<file path="config.mk">
export PLATFORM = asap7
export DESIGN_NAME = btn_press_classifier
export DESIGN_NICKNAME = d
export VERILOG_FILES = /design/src/rtl/btn_press_classifier.sv
export SDC_FILE = /design/constraint.sdc
export NUM_CORES = 1
export LEC_CHECK = 0
export ABC_AREA = 1
export BUFFER_PORTS_ARGS = -buffer_cell BUFx2_ASAP7_75t_R
export CAP_MARGIN = 30
export CORE_MARGIN = 3
export CORE_UTILIZATION = 55
export CORNER = TC
export DETAILED_ROUTE_END_ITERATION = 10
export GPL_TIMING_DRIVEN = 0
export HOLD_SLACK_MARGIN = 2.0
export PLACE_DENSITY = 0.73
export SLEW_MARGIN = 15
export SYNTH_ARGS = -nofsm -noshare
export SYNTH_HDL_FRONTEND = slang
export SYNTH_SLANG_ARGS = --single-unit
</file>
<file path="constraint.sdc">
# times in ps, capacitances in fF
create_clock -name clk -period 440 [get_ports clk]
set_input_delay 88 -clock clk [delete_from_list [all_inputs] [get_ports clk]]
set_output_delay 88 -clock clk [all_outputs]
set_load 2 [all_outputs]
</file>
<file path="src/rtl/btn_press_classifier.sv">
// rtl/btn_press_classifier.sv - classify debounced button activity into short/long/repeat/held events
module btn_press_classifier #(
    parameter int CLK_HZ    = 50_000_000,
    parameter int LONG_MS   = 800,
    parameter int REPEAT_MS = 100,
    parameter bit REPEAT_EN = 1'b1
) (
    input  logic clk,
    input  logic rst_n,
    input  logic level,
    input  logic rise,
    input  logic fall,
    output logic short_press,
    output logic long_press,
    output logic repeat_pulse,
    output logic held
);

    // Timing derived from a 1 ms prescale of the system clock.
    localparam int TICKS  = (CLK_HZ / 1000 < 1) ? 1 : CLK_HZ / 1000;
    localparam int N_LONG = LONG_MS * TICKS;
    localparam int N_REP  = REPEAT_MS * TICKS;
    localparam int N_MAX  = (N_LONG > N_REP) ? N_LONG : N_REP;
    localparam int CW     = $clog2(N_MAX + 1);

    // In PRESS the counter holds (cycles since rise - 1), so long_press is
    // registered when cnt + 1 reaches N_LONG - 1 and becomes visible exactly
    // N_LONG cycles after the rise cycle.
    localparam logic [CW-1:0] LONG_LAST = CW'(N_LONG - 1);
    // In LONG the repeat counter holds (cycles since long_press) mod N_REP.
    localparam logic [CW-1:0] REP_LAST  = CW'(N_REP - 1);
    // A one-cycle long threshold must be reached straight from the rise edge.
    localparam bit LONG_ON_RISE = (N_LONG == 1);

    typedef enum logic [1:0] {
        IDLE  = 2'd0,
        PRESS = 2'd1,
        LONG  = 2'd2
    } state_t;

    state_t        state;
    logic [CW-1:0] cnt;
    logic [CW-1:0] rcnt;

    // Press classifier FSM with all outputs registered; pulses default low each cycle.
    always_ff @(posedge clk or negedge rst_n) begin
        if (!rst_n) begin
            state        <= IDLE;
            cnt          <= '0;
            rcnt         <= '0;
            short_press  <= 1'b0;
            long_press   <= 1'b0;
            repeat_pulse <= 1'b0;
            held         <= 1'b0;
        end else begin
            short_press  <= 1'b0;
            long_press   <= 1'b0;
            repeat_pulse <= 1'b0;

            case (state)
                IDLE: begin
                    // Level and fall are meaningless without a preceding rise.
                    if (rise) begin
                        cnt  <= '0;
                        rcnt <= '0;
                        if (LONG_ON_RISE) begin
                            state      <= LONG;
                            long_press <= 1'b1;
                            held       <= 1'b1;
                        end else begin
                            state <= PRESS;
                            held  <= 1'b0;
                        end
                    end
                end

                PRESS: begin
                    if (rise) begin
                        // A fresh rise restarts timing; the aborted press is dropped.
                        cnt  <= '0;
                        rcnt <= '0;
                        if (LONG_ON_RISE) begin
                            state      <= LONG;
                            long_press <= 1'b1;
                            held       <= 1'b1;
                        end else begin
                            state <= PRESS;
                        end
                    end else if (fall) begin
                        // Released before the long threshold.
                        short_press <= 1'b1;
                        state       <= IDLE;
                        cnt         <= '0;
                    end else if (!level) begin
                        // Level dropped without a fall pulse: abandon quietly.
                        state <= IDLE;
                        cnt   <= '0;
                    end else if ((cnt + CW'(1)) == LONG_LAST) begin
                        long_press <= 1'b1;
                        held       <= 1'b1;
                        state      <= LONG;
                        cnt        <= '0;
                        rcnt       <= '0;
                    end else begin
                        cnt <= cnt + CW'(1);
                    end
                end

                LONG: begin
                    if (rise) begin
                        cnt  <= '0;
                        rcnt <= '0;
                        if (LONG_ON_RISE) begin
                            state      <= LONG;
                            long_press <= 1'b1;
                            held       <= 1'b1;
                        end else begin
                            state <= PRESS;
                            held  <= 1'b0;
                        end
                    end else if (fall || !level) begin
                        // Release (or inconsistent level) ends the hold without a pulse.
                        held  <= 1'b0;
                        state <= IDLE;
                        rcnt  <= '0;
                    end else if (rcnt == REP_LAST) begin
                        // Counter wraps on every repeat, so any hold length is safe.
                        rcnt         <= '0;
                        repeat_pulse <= REPEAT_EN;
                    end else begin
                        rcnt <= rcnt + CW'(1);
                    end
                end

                default: begin
                    state <= IDLE;
                    cnt   <= '0;
                    rcnt  <= '0;
                    held  <= 1'b0;
                end
            endcase
        end
    end

endmodule

</file>
==> impl_metrics.py, run 1 <==
metrics = {
    "status": {
        "status": "completed",
    },
    "critical_path": {
        "cp_common_cell": "NOR2x1",
        "worstPathRequired_ps": 483,
        "critical_path.slowest_cell": "DFFASRHQNx1",
        "startpoint_type": "register",
        "path_delay_family": "simple AND/OR/NAND/NOR gates",
        "cp.buffers_inverters": 1,
        "worstPathCellList": "NOR2x1, NAND2x1, NOR2x2, NAND2x1, XNOR2x2, NAND3x1, NOR2x1, NAND3x2, NOR2x2, NOR2x1, BUFx2, AO22x1",
        "critPathMaxStageDelay_ps": 78,
        "r2r_start": "cnt[6]$_DFFE_PN0P_",
        "reg2reg_slack_ps": 18,
        "r2r_cells": 12,
        "worstPathArrival_ps": 465,
        "cp_max_fo": 10,
        "endpoint": "cnt[22]$_DFFE_PN0P_",
        "critical_path_depth": 12,
        "path_class": "register to register",
        "crit_path_end_kind": "register",
        "r2r_end": "cnt[22]$_DFFE_PN0P_",
        "startpoint": "cnt[6]$_DFFE_PN0P_",
    },
    "place": {
        "port_buffers": 8,
        "place_inst": 577,
        "hpwl_um": 786,
        "gp_congestion": 0.574,
        "placed_cell_area_um2": 65.3,
    },
    "sta": {
        "setup_tns_ps": 0,
        "period_minus_slack_ps": 422,
        "drv_slew": 0,
        "fmax_mhz": 2370,
        "worst_slew_pin_slew_ps": 89.1,
        "whs_ps": 19.4,
        "timing.final.crit_share_pct": 95.9,
        "relSlewSlack_pct": 72.2,
        "fin_worst_skew_ps": 5.34,
        "finalHoldViolations": 0,
        "setup_viol": 0,
    },
    "yosys": {
        "avgSynthCellArea_um2": 0.137,
        "yosysWarnings": 1,
        "yosysTopAreaCellShare_pct": 36.6,
        "synth_cells": 438,
        "synth_ff_type": "DFFASRHQNx1",
        "synth_area_leaders": "DFFASRHQNx1 37%, OAI21x1 8.9%, NAND2x1 7.4%",
        "ys_seq_area_share_pct": 36.6,
        "ys_async_sr_fraction_pct": 100,
        "netlist_area_um2": 60.1,
        "synthMostInstantiatedCell": "INVx1",
        "synth_top_area_cell": "DFFASRHQNx1",
        "synth_cell_types": 32,
        "synth_commonest_cells": "64 x INVx1, 58 x DFFASRHQNx1, 51 x NAND2x1",
        "ys_ff_latch": 58,
    },
    "die": {
        "core-area_um2": 104,
        "die_w_um": 16.4,
        "boundaryPins": 9,
        "die_y_um": 16.4,
        "start_util_pct": 57.7,
        "die_area_um2": 271,
        "num_rows": 37,
    },
    "cts": {
        "ctsHoldBuffers": 0,
        "cts_root_buf": "BUFx2",
        "cts_made_buffers": 9,
        "clockBufferDepth": 2,
        "cts.clk_slew.worst_paths_ps": 29,
        "worstSkewPairLatency_ps": 62,
        "cts_tree": "done",
        "cts_htree_levels": 3,
        "cts.sinks": 58,
    },
    "run": {
        "max_cap_violations": 0,
    },
    "routing": {
        "avgRoutedWirePerCell_um": 1.73,
        "drcViolationCount": 0,
        "vias": 4057,
        "drt_iter0_markers": 125,
        "wl_m2_um": 431,
        "drt_wl_total_um": 1060,
        "m4WireLength_um": 110,
        "viasPerCell": 6.63,
        "firstDrtPassIters": 4,
        "ant_nets": 0,
        "wl_m3_um": 498,
    },
    "power": {
        "switching_power_uw": 70.7,
        "power_per_cell_area_mw_per_mm2": 3090,
        "cellLeakagePower_uw": 0.0503,
        "netSwitchingFraction_pct": 33.2,
        "p_clk_share_pct": 50.3,
        "intPower_uw": 142,
        "ir_worst_vdd_mv": 1.79,
        "power.share.combinational_pct": 10.0,
        "seq_power_share_pct": 39.8,
    },
    "layout": {
        "drive_gt1_share_pct": 20.6,
        "multiInputGateArea_um2": 34.0,
        "nNetsFinal": 539,
        "fillerInstances": 555,
        "synthToLayoutAreaGrowth_pct": 15.0,
        "diodes": 0,
        "fin_cells": 612,
        "final_area_um2": 69.1,
        "seqCellArea_um2": 22.0,
    },
    "grt": {
        "grt_pass1_vias": 3725,
        "grt_overflow_total": 0,
        "track_usage_pct": 4.92,
        "grt_pass1_wl_um": 1770,
        "grt_max_degree": 59,
    },
    "hold_path": {
        "hp-class": "input port to asynchronous set/reset pin",
    },
}
## cell type report
class / instances / area share (%)
Multi-Input combinational cell: 301 / 49.3
Clock buffer: 14 / 2.01
Sequential cell: 58 / 31.8
Clock inverter: 1 / 0.106
Tie cell: 58 / 3.67
Buffer: 11 / 1.58
Tap cell: 74 / 3.12
Timing Repair Buffer: 28 / 4.05
Inverter: 67 / 4.33
## power groups by stage
| stage | Combinational [uW] | Sequential, uW | Clock (uW) |
|---|---|---|---|
| final | 21.2 | 84.7 | 107 |
| after global routing | 22.7 | 84.6 | 114 |
| after CTS | 19.0 | 84.7 | 109 |
| after detailed placement | 18.1 | 87.9 | 0 |
| after global placement | 17.9 | 87.9 | 0 |
| after floorplan | 12.6 | 87.9 | 0 |
## cells by family after synthesis
group           share of synthesized area (%)
compound gates                           18.2
xor+xnor                                 4.27
buf+inv                                  6.72
flops                                    36.6
other cells                            0.0728
simple gates                             34.1
## stage by stage
stage	util, %	setup WS, ps	power, uW
2_1_floorplan	-	13.6	100
3_3_place_gp	62.7	-15.7	106
3_5_place_dp	62.7	-19.4	106
4_1_cts	64.7	1.99	213
5_1_grt	66.3	-0.802	221
6_report	66.3	17.8	213
## cells in the final DEF (no fill, tap or decap), types with 4 or more instances in the layout
cell type,instances
DFFASRHQNx1,58
AND3x1,13
NAND2x1,51
AND4x1,8
NAND3x1,17
NOR2x2,13
NAND2x2,8
XOR2x2,15
NOR2x1,46
OR3x1,9
AO22x1,10
OAI22x1,14
OAI21x1,46
AO21x1,9
TIEHIx1,58
BUFx2,26
INVx1,64
NOR3x1,5
BUFx3,18
AOI21x1,8
AND5x1,5
BUFx6f,4
AND2x2,13
## worst reg2reg max path, stage by stage, from the launching register on
cell and delay (ps):
DFFASRHQNx1 78, NOR2x1 30, NAND2x1 35, NOR2x2 23
NAND2x1 22, XNOR2x2 44, NAND3x1 17, NOR2x1 23
NAND3x2 22, NOR2x2 20, NOR2x1 25, BUFx2 37
AO22x1 28
## layer usage
layer	vias up	global-route usage, %	part of all wire, %
M7	-	0	0
M6	0	0	0
M5	0	1.33	1.6
M4	19	1.46	10
M3	179	9.11	47
M2	2284	12.1	41
M1	1575	-	-
## state kept, by name, indices dropped and copies added, names as in the netlist
| register | count |
|---|---|
| cnt | 26 |
| rcnt | 26 |
| state | 2 |
| held | 1 |
| long_press | 1 |
| repeat_pulse | 1 |
| short_press | 1 |
## worst min path at each step
stage	startpoint	depth (start not counted)	slack, ps	end
floorplan	rcnt[2]$_DFFE_PN0P_	1	55	rcnt[2]$_DFFE_PN0P_
global placement	rcnt[3]$_DFFE_PN0P_	1	56	rcnt[3]$_DFFE_PN0P_
detailed placement	rcnt[3]$_DFFE_PN0P_	1	57	rcnt[3]$_DFFE_PN0P_
CTS	fall	2	32	held$_DFFE_PN0P_
global route	rst_n	1	15	rcnt[18]$_DFFE_PN0P_
finish	rst_n	1	19	rcnt[18]$_DFFE_PN0P_
## repair_timing
action,4_1_cts,5_1_grt
resized for setup,1,2
pin swaps,1,4
setup buffers,6,12
endpoints found under the setup margin,37,38
Power figures use the tool's default switching activity.
==> run 2, diff against run 1 <==
Settings changed: BUFFER_PORTS_ARGS -buffer_cell BUFx2_ASAP7_75t_R to -buffer_cell BUFx4_ASAP7_75t_R.
==> run 2 against run 1 <==
  * Sequential cell count unchanged
  * Total power increased by 1.2%
  * Worst hold slack improved by 16 ps
  * Via count decreased by 0.54%
  * Largest cell class unchanged
  * Clock power increased by 5%
  * Die area unchanged
  * Cell area decreased by 0.63%
  * Sequential share of layout area increased by 0.20 points
==> impl_metrics.py, run 2 (synthesis results as in run 1) <==
metrics = {
    "status": {
        "status": "completed",
    },
    "hold_path": {
        "min_path_cells": 2,
        "hp-class": "input port to register",
    },
    "power": {
        "cellLeakagePower_uw": 0.0495,
        "ir_worst_vdd_mv": 2.14,
        "switching_power_uw": 75.1,
        "intPower_uw": 140,
        "power_per_cell_area_mw_per_mm2": 3140,
        "p_clk_share_pct": 51.9,
        "power.share.combinational_pct": 8.9,
        "netSwitchingFraction_pct": 34.8,
        "seq_power_share_pct": 39.3,
    },
    "critical_path": {
        "cp_common_cell": "NOR2x2",
        "crit_path_end_kind": "register",
        "worstPathRequired_ps": 482,
        "critPathMaxStageDelay_ps": 82,
        "critical_path.slowest_cell": "DFFASRHQNx1",
        "cp.buffers_inverters": 2,
        "cp_max_fo": 10,
        "r2r_cells": 13,
        "startpoint_type": "register",
        "worstPathCellList": "NOR2x1, NAND2x1, NOR2x2, NAND2x2, NOR2x2, XOR2x2, NOR2x2, NAND3x2, NOR2x2, NOR2x2, INVx2, BUFx4f, OAI22x1",
        "path_class": "register to register",
        "critical_path_depth": 13,
        "path_delay_family": "simple AND/OR/NAND/NOR gates",
        "worstPathArrival_ps": 468,
    },
    "cts": {
        "cts_made_buffers": 9,
        "cts.sinks": 58,
        "clockBufferDepth": 2,
        "worstSkewPairLatency_ps": 64,
        "cts_tree": "done",
        "ctsHoldBuffers": 0,
        "cts_htree_levels": 3,
        "cts_root_buf": "BUFx2",
        "cts.clk_slew.worst_paths_ps": 33,
    },
    "layout": {
        "drive_gt1_share_pct": 20.6,
        "final_common_cell": "INVx1",
        "final_area_um2": 68.6,
        "final_cell_mix": "64 x INVx1, 58 x DFFASRHQNx1, 58 x TIEHIx1",
        "reg_top3": "cnt x26, rcnt x26, state x2",
        "utilization_pct": 65.9,
        "diodes": 0,
        "nNetsFinal": 534,
        "synthToLayoutAreaGrowth_pct": 14.3,
    },
    "die": {
        "core-area_um2": 104,
        "boundaryPins": 9,
        "die_area_um2": 271,
        "die_y_um": 16.4,
        "die_w_um": 16.4,
        "start_util_pct": 57.7,
        "num_rows": 37,
    },
    "routing": {
        "avgRoutedWirePerCell_um": 1.71,
        "wl_m3_um": 475,
        "viasPerCell": 6.64,
        "m4WireLength_um": 101,
        "ant_nets": 0,
        "drt_iter0_markers": 70,
        "wl_m2_um": 446,
        "firstDrtPassIters": 3,
        "drt_wl_total_um": 1040,
        "vias": 4035,
        "highest_layer": "M5",
        "drcViolationCount": 0,
    },
    "sta": {
        "drv_slew": 0,
        "period_minus_slack_ps": 426,
        "fin_worst_skew_ps": 5.82,
        "worst_slew_pin_slew_ps": 137,
        "fmax_mhz": 2350,
        "relSlewSlack_pct": 57.2,
        "setup_viol": 0,
        "timing.final.crit_share_pct": 96.9,
        "finalHoldViolations": 0,
        "whs_ps": 35.6,
        "rsz0062_at_grt": "false",
    },
    "grt": {
        "grt_overflow_total": 0,
        "grt_max_degree": 59,
        "track_usage_pct": 4.77,
        "grt_pass1_wl_um": 1710,
        "grt_pass1_vias": 3645,
    },
    "place": {
        "placed_cell_area_um2": 65.5,
        "port_buffers": 8,
        "gp_congestion": 0.572,
        "hpwl_um": 772,
    },
    "run": {
        "max_cap_violations": 0,
    },
}
run 2: cell count changes in the layout (fill, tap and decap cells not counted), moves of 2 or more:
cell / change
NOR2x2: +2
BUFx3: -3
BUFx2: -9
BUFx16f: -2
BUFx4: +8
NOR2x1: -2
run 2: metrics by stage:
| step | std cells | power (uW) | worst slack (ps) | TNS (ps) |
|---|---|---|---|---|
| final | 608 | 216 | 13.9 | 0 |
| after floorplan | 495 | 100 | 13.6 | 0 |
| after detailed placement | 577 | 106 | -20.3 | -503 |
| after CTS | 598 | 217 | 0.408 | 0 |
| after global routing | 608 | 224 | 0.0532 | 0 |
| after global placement | 577 | 106 | -16.3 | -411 |
run 2: worst paths after layout:
kind	startpoint	to	slack, ps
max reg2reg	cnt[11]$_DFFE_PN0P_	cnt[19]$_DFFE_PN0P_	14
max in group asynchronous	rst_n	long_press$_DFF_PN0_	356
min reg2reg	rcnt[4]$_DFFE_PN0P_	rcnt[4]$_DFFE_PN0P_	54
max	cnt[11]$_DFFE_PN0P_	cnt[19]$_DFFE_PN0P_	14
min in group asynchronous	rst_n	rcnt[18]$_DFFE_PN0P_	46
min	fall	held$_DFFE_PN0P_	36
run 2: power by group through the flow:
stage	clock network, uW	registers [uW]	logic, uW
floorplan	0	87.9	12.6
global placement	0	87.9	18.3
detailed placement	0	87.9	18.4
CTS	113	84.6	19.1
global route	119	84.6	20.6
finish	112	84.6	19.1
run 2: layout make-up:
class	count	area [um^2]
Fill cell	575	35.5
Tap cell	74	2.16
Clock buffer	13	1.31
Timing Repair Buffer	23	2.13
Multi-Input combinational cell	301	34.2
Inverter	67	2.99
Sequential cell	58	22.0
Buffer	11	1.06
Clock inverter	3	0.233
Tie cell	58	2.54
run 2: what timing repair did:
item                       in CTS  in global routing
pin swaps                       1                  6
resized for setup               1                  4
setup endpoints to repair      39                 29
setup buffers                   5                 10
run 2: routing by layer:
layer  up-vias  track usage, %
M7           -               0
M6           0               0
M5           0            1.11
M4          13            1.74
M3         172            8.43
M2        2285            12.1
M1        1565               -
==> run 3, diff against run 2 <==
Clock period 440 ps to 410 ps, I/O delays scaled along.
==> run 3 against run 2 <==
  * The flow now finishes with violations (negative setup slack)
  * Clock power up 5%
  * Combinational power up 10%
  * Global-route usage about the same
  * First-iteration DRC count up 33%
  * Critical path depth up 1
  * Maximum frequency up 3.9%
  * Cell area up 2.7%
  * Largest power group unchanged
  * Non-clock buffer count up 19
  * Worst setup slack worse by 14 ps
  * Clock skew up 0.079 ps
==> impl_metrics.py, run 3 (synthesis results as in run 1) <==
metrics = {
    "die": {
        "num_rows": 37,
        "core-area_um2": 104,
        "die_area_um2": 271,
        "start_util_pct": 57.7,
        "die_w_um": 16.4,
        "die_y_um": 16.4,
        "boundaryPins": 9,
    },
    "hold_path": {
        "hp-class": "input port to register",
    },
    "routing": {
        "ant_nets": 0,
        "drt_wl_total_um": 1040,
        "drcViolationCount": 0,
        "drt_iter0_markers": 93,
        "wl_m3_um": 486,
        "m4WireLength_um": 90,
        "firstDrtPassIters": 4,
        "vias": 4069,
        "wl_m2_um": 443,
        "viasPerCell": 6.50,
        "avgRoutedWirePerCell_um": 1.65,
    },
    "power": {
        "power_per_cell_area_mw_per_mm2": 3260,
        "ir_worst_vdd_mv": 1.30,
        "power_uw": 230,
        "cellLeakagePower_uw": 0.0539,
    },
    "sta": {
        "fmax_mhz": 2440,
        "period_minus_slack_ps": 410,
        "timing.final.crit_share_pct": 100,
        "setup_viol": 3,
        "whs_ps": 30.8,
        "fin_worst_skew_ps": 5.90,
        "drv_slew": 0,
        "worst_slack_ps": -0.229,
        "relSlewSlack_pct": 53.8,
        "rsz0062_at_grt": "true",
        "worst_slew_pin_slew_ps": 148,
        "finalHoldViolations": 0,
    },
    "cts": {
        "cts.clk_slew.worst_paths_ps": 32,
        "cts_made_buffers": 9,
        "cts.sinks": 58,
        "clockBufferDepth": 2,
        "worstSkewPairLatency_ps": 64,
        "cts_htree_levels": 3,
        "cts_root_buf": "BUFx2",
        "cts_tree": "done",
    },
    "critical_path": {
        "cp_max_fo": 10,
        "worstPathRequired_ps": 453,
        "critical_path.slowest_cell": "DFFASRHQNx1",
        "worstPathArrival_ps": 454,
        "path_class": "register to register",
        "worstPathCellList": "NOR2x2, BUFx3, NAND2x2, NOR2x2, NAND2x2, XNOR2x2, NAND3x1, NOR2x1, NAND3x2, NOR2x2, NAND2x2, AOI21x1, BUFx6f, OAI21x1",
        "crit_path_end_kind": "register",
        "startpoint_type": "register",
        "critPathMaxStageDelay_ps": 74,
    },
    "layout": {
        "nNetsFinal": 553,
        "synthToLayoutAreaGrowth_pct": 17.3,
        "drive_gt1_share_pct": 23.6,
        "reg_top3": "cnt x26, rcnt x26, state x2",
        "final_cell_mix": "64 x INVx1, 58 x DFFASRHQNx1, 58 x TIEHIx1",
        "utilization_pct": 67.7,
        "diodes": 0,
        "final_area_um2": 70.5,
        "fillerInstances": 545,
        "final_common_cell": "INVx1",
    },
    "status": {
        "violations": "negative setup slack",
        "status": "finished, violations left",
    },
    "grt": {
        "grt_overflow_total": 0,
        "grt_pass1_wl_um": 1720,
        "track_usage_pct": 4.80,
        "grt_max_degree": 59,
        "grt_pass1_vias": 3660,
    },
    "place": {
        "placed_cell_area_um2": 65.6,
        "gp_congestion": 0.567,
        "port_buffers": 8,
        "hpwl_um": 761,
    },
    "run": {
        "max_cap_violations": 0,
    },
}
-- run 3: cell count changes in the layout (fill, tap and decap cells not counted), moves of 2 or more --
| cell | before | now |
|---|---|---|
| BUFx3 | 15 | 35 |
| BUFx2 | 17 | 14 |
| BUFx6f | 3 | 5 |
| NAND2x1 | 50 | 48 |
| NAND2x2 | 9 | 11 |
-- run 3: report_power, final --
part / leakage, uW / switching (uW) / internal, uW / total (uW)
Clock: 0.00175 / 64.0 / 53.6 / 118
Combinational: 0.0439 / 16.2 / 4.89 / 21.1
Sequential: 0.00817 / 0.306 / 90.5 / 90.9
-- run 3: per-layer routing --
metal / global-route usage (%) / vias up / share of wire [%]
M1: - / 1602 / -
M2: 11.7 / 2282 / 43
M3: 8.89 / 171 / 47
M4: 1.52 / 14 / 8.7
M5: 1.33 / 0 / 1.4
M6: 0 / 0 / 0
M7: 0 / - / 0
-- run 3: through the flow --
step                instances  worst slack, ps  TNS (ps)
floorplan                 495            -13.9      -291
global placement          577            -44.4     -1546
global route              626            -17.0      -464
finish                    626           -0.229    -0.424
detailed placement        577            -47.1     -1670
CTS                       612            -1.60     -4.28
-- run 3: path summary, 6_finish.rpt --
kind | start | end | slack (ps) | depth (start not counted)
max in group asynchronous | rst_n | cnt[9]$_DFFE_PN0P_ | 326 | 1
min in group asynchronous | rst_n | rcnt[18]$_DFFE_PN0P_ | 37 | 1
min | fall | held$_DFFE_PN0P_ | 31 | 2
max | cnt[0]$_DFFE_PN0P_ | rcnt[19]$_DFFE_PN0P_ | -0.2 | 14
max reg2reg | cnt[0]$_DFFE_PN0P_ | rcnt[19]$_DFFE_PN0P_ | -0.2 | 14
min reg2reg | rcnt[4]$_DFFE_PN0P_ | rcnt[4]$_DFFE_PN0P_ | 55 | 1
-- run 3: layout make-up --
| cell class | count | area (um^2) | share of cell area (%) |
|---|---|---|---|
| clock inverters | 3 | 0.248 | 0.352 |
| flip-flops and latches | 58 | 22.0 | 31.2 |
| multi-input cells | 301 | 34.3 | 48.7 |
| inverters | 67 | 2.99 | 4.24 |
| tie cells | 58 | 2.54 | 3.60 |
| clock buffers | 12 | 1.24 | 1.76 |
| plain buffers | 10 | 1.04 | 1.47 |
| well taps | 74 | 2.16 | 3.06 |
| repair buffers | 43 | 3.94 | 5.59 |
-- run 3: what timing repair did --
| action | 4_1_cts | 5_1_grt |
|---|---|---|
| endpoints found under the setup margin | 49 | 49 |
| pin swaps | 6 | 5 |
| gates resized for setup | 3 | 5 |
| setup buffers | 21 | 14 |
| hold buffers | 0 | 0 |
-- run 3: critical path: cells and delay by family (launching register included) --
kind	cells	cell delay [ps]
xor+xnor	1	41
simple gates	9	178
buf+inv	2	56
compound gates	2	34
flops	1	74
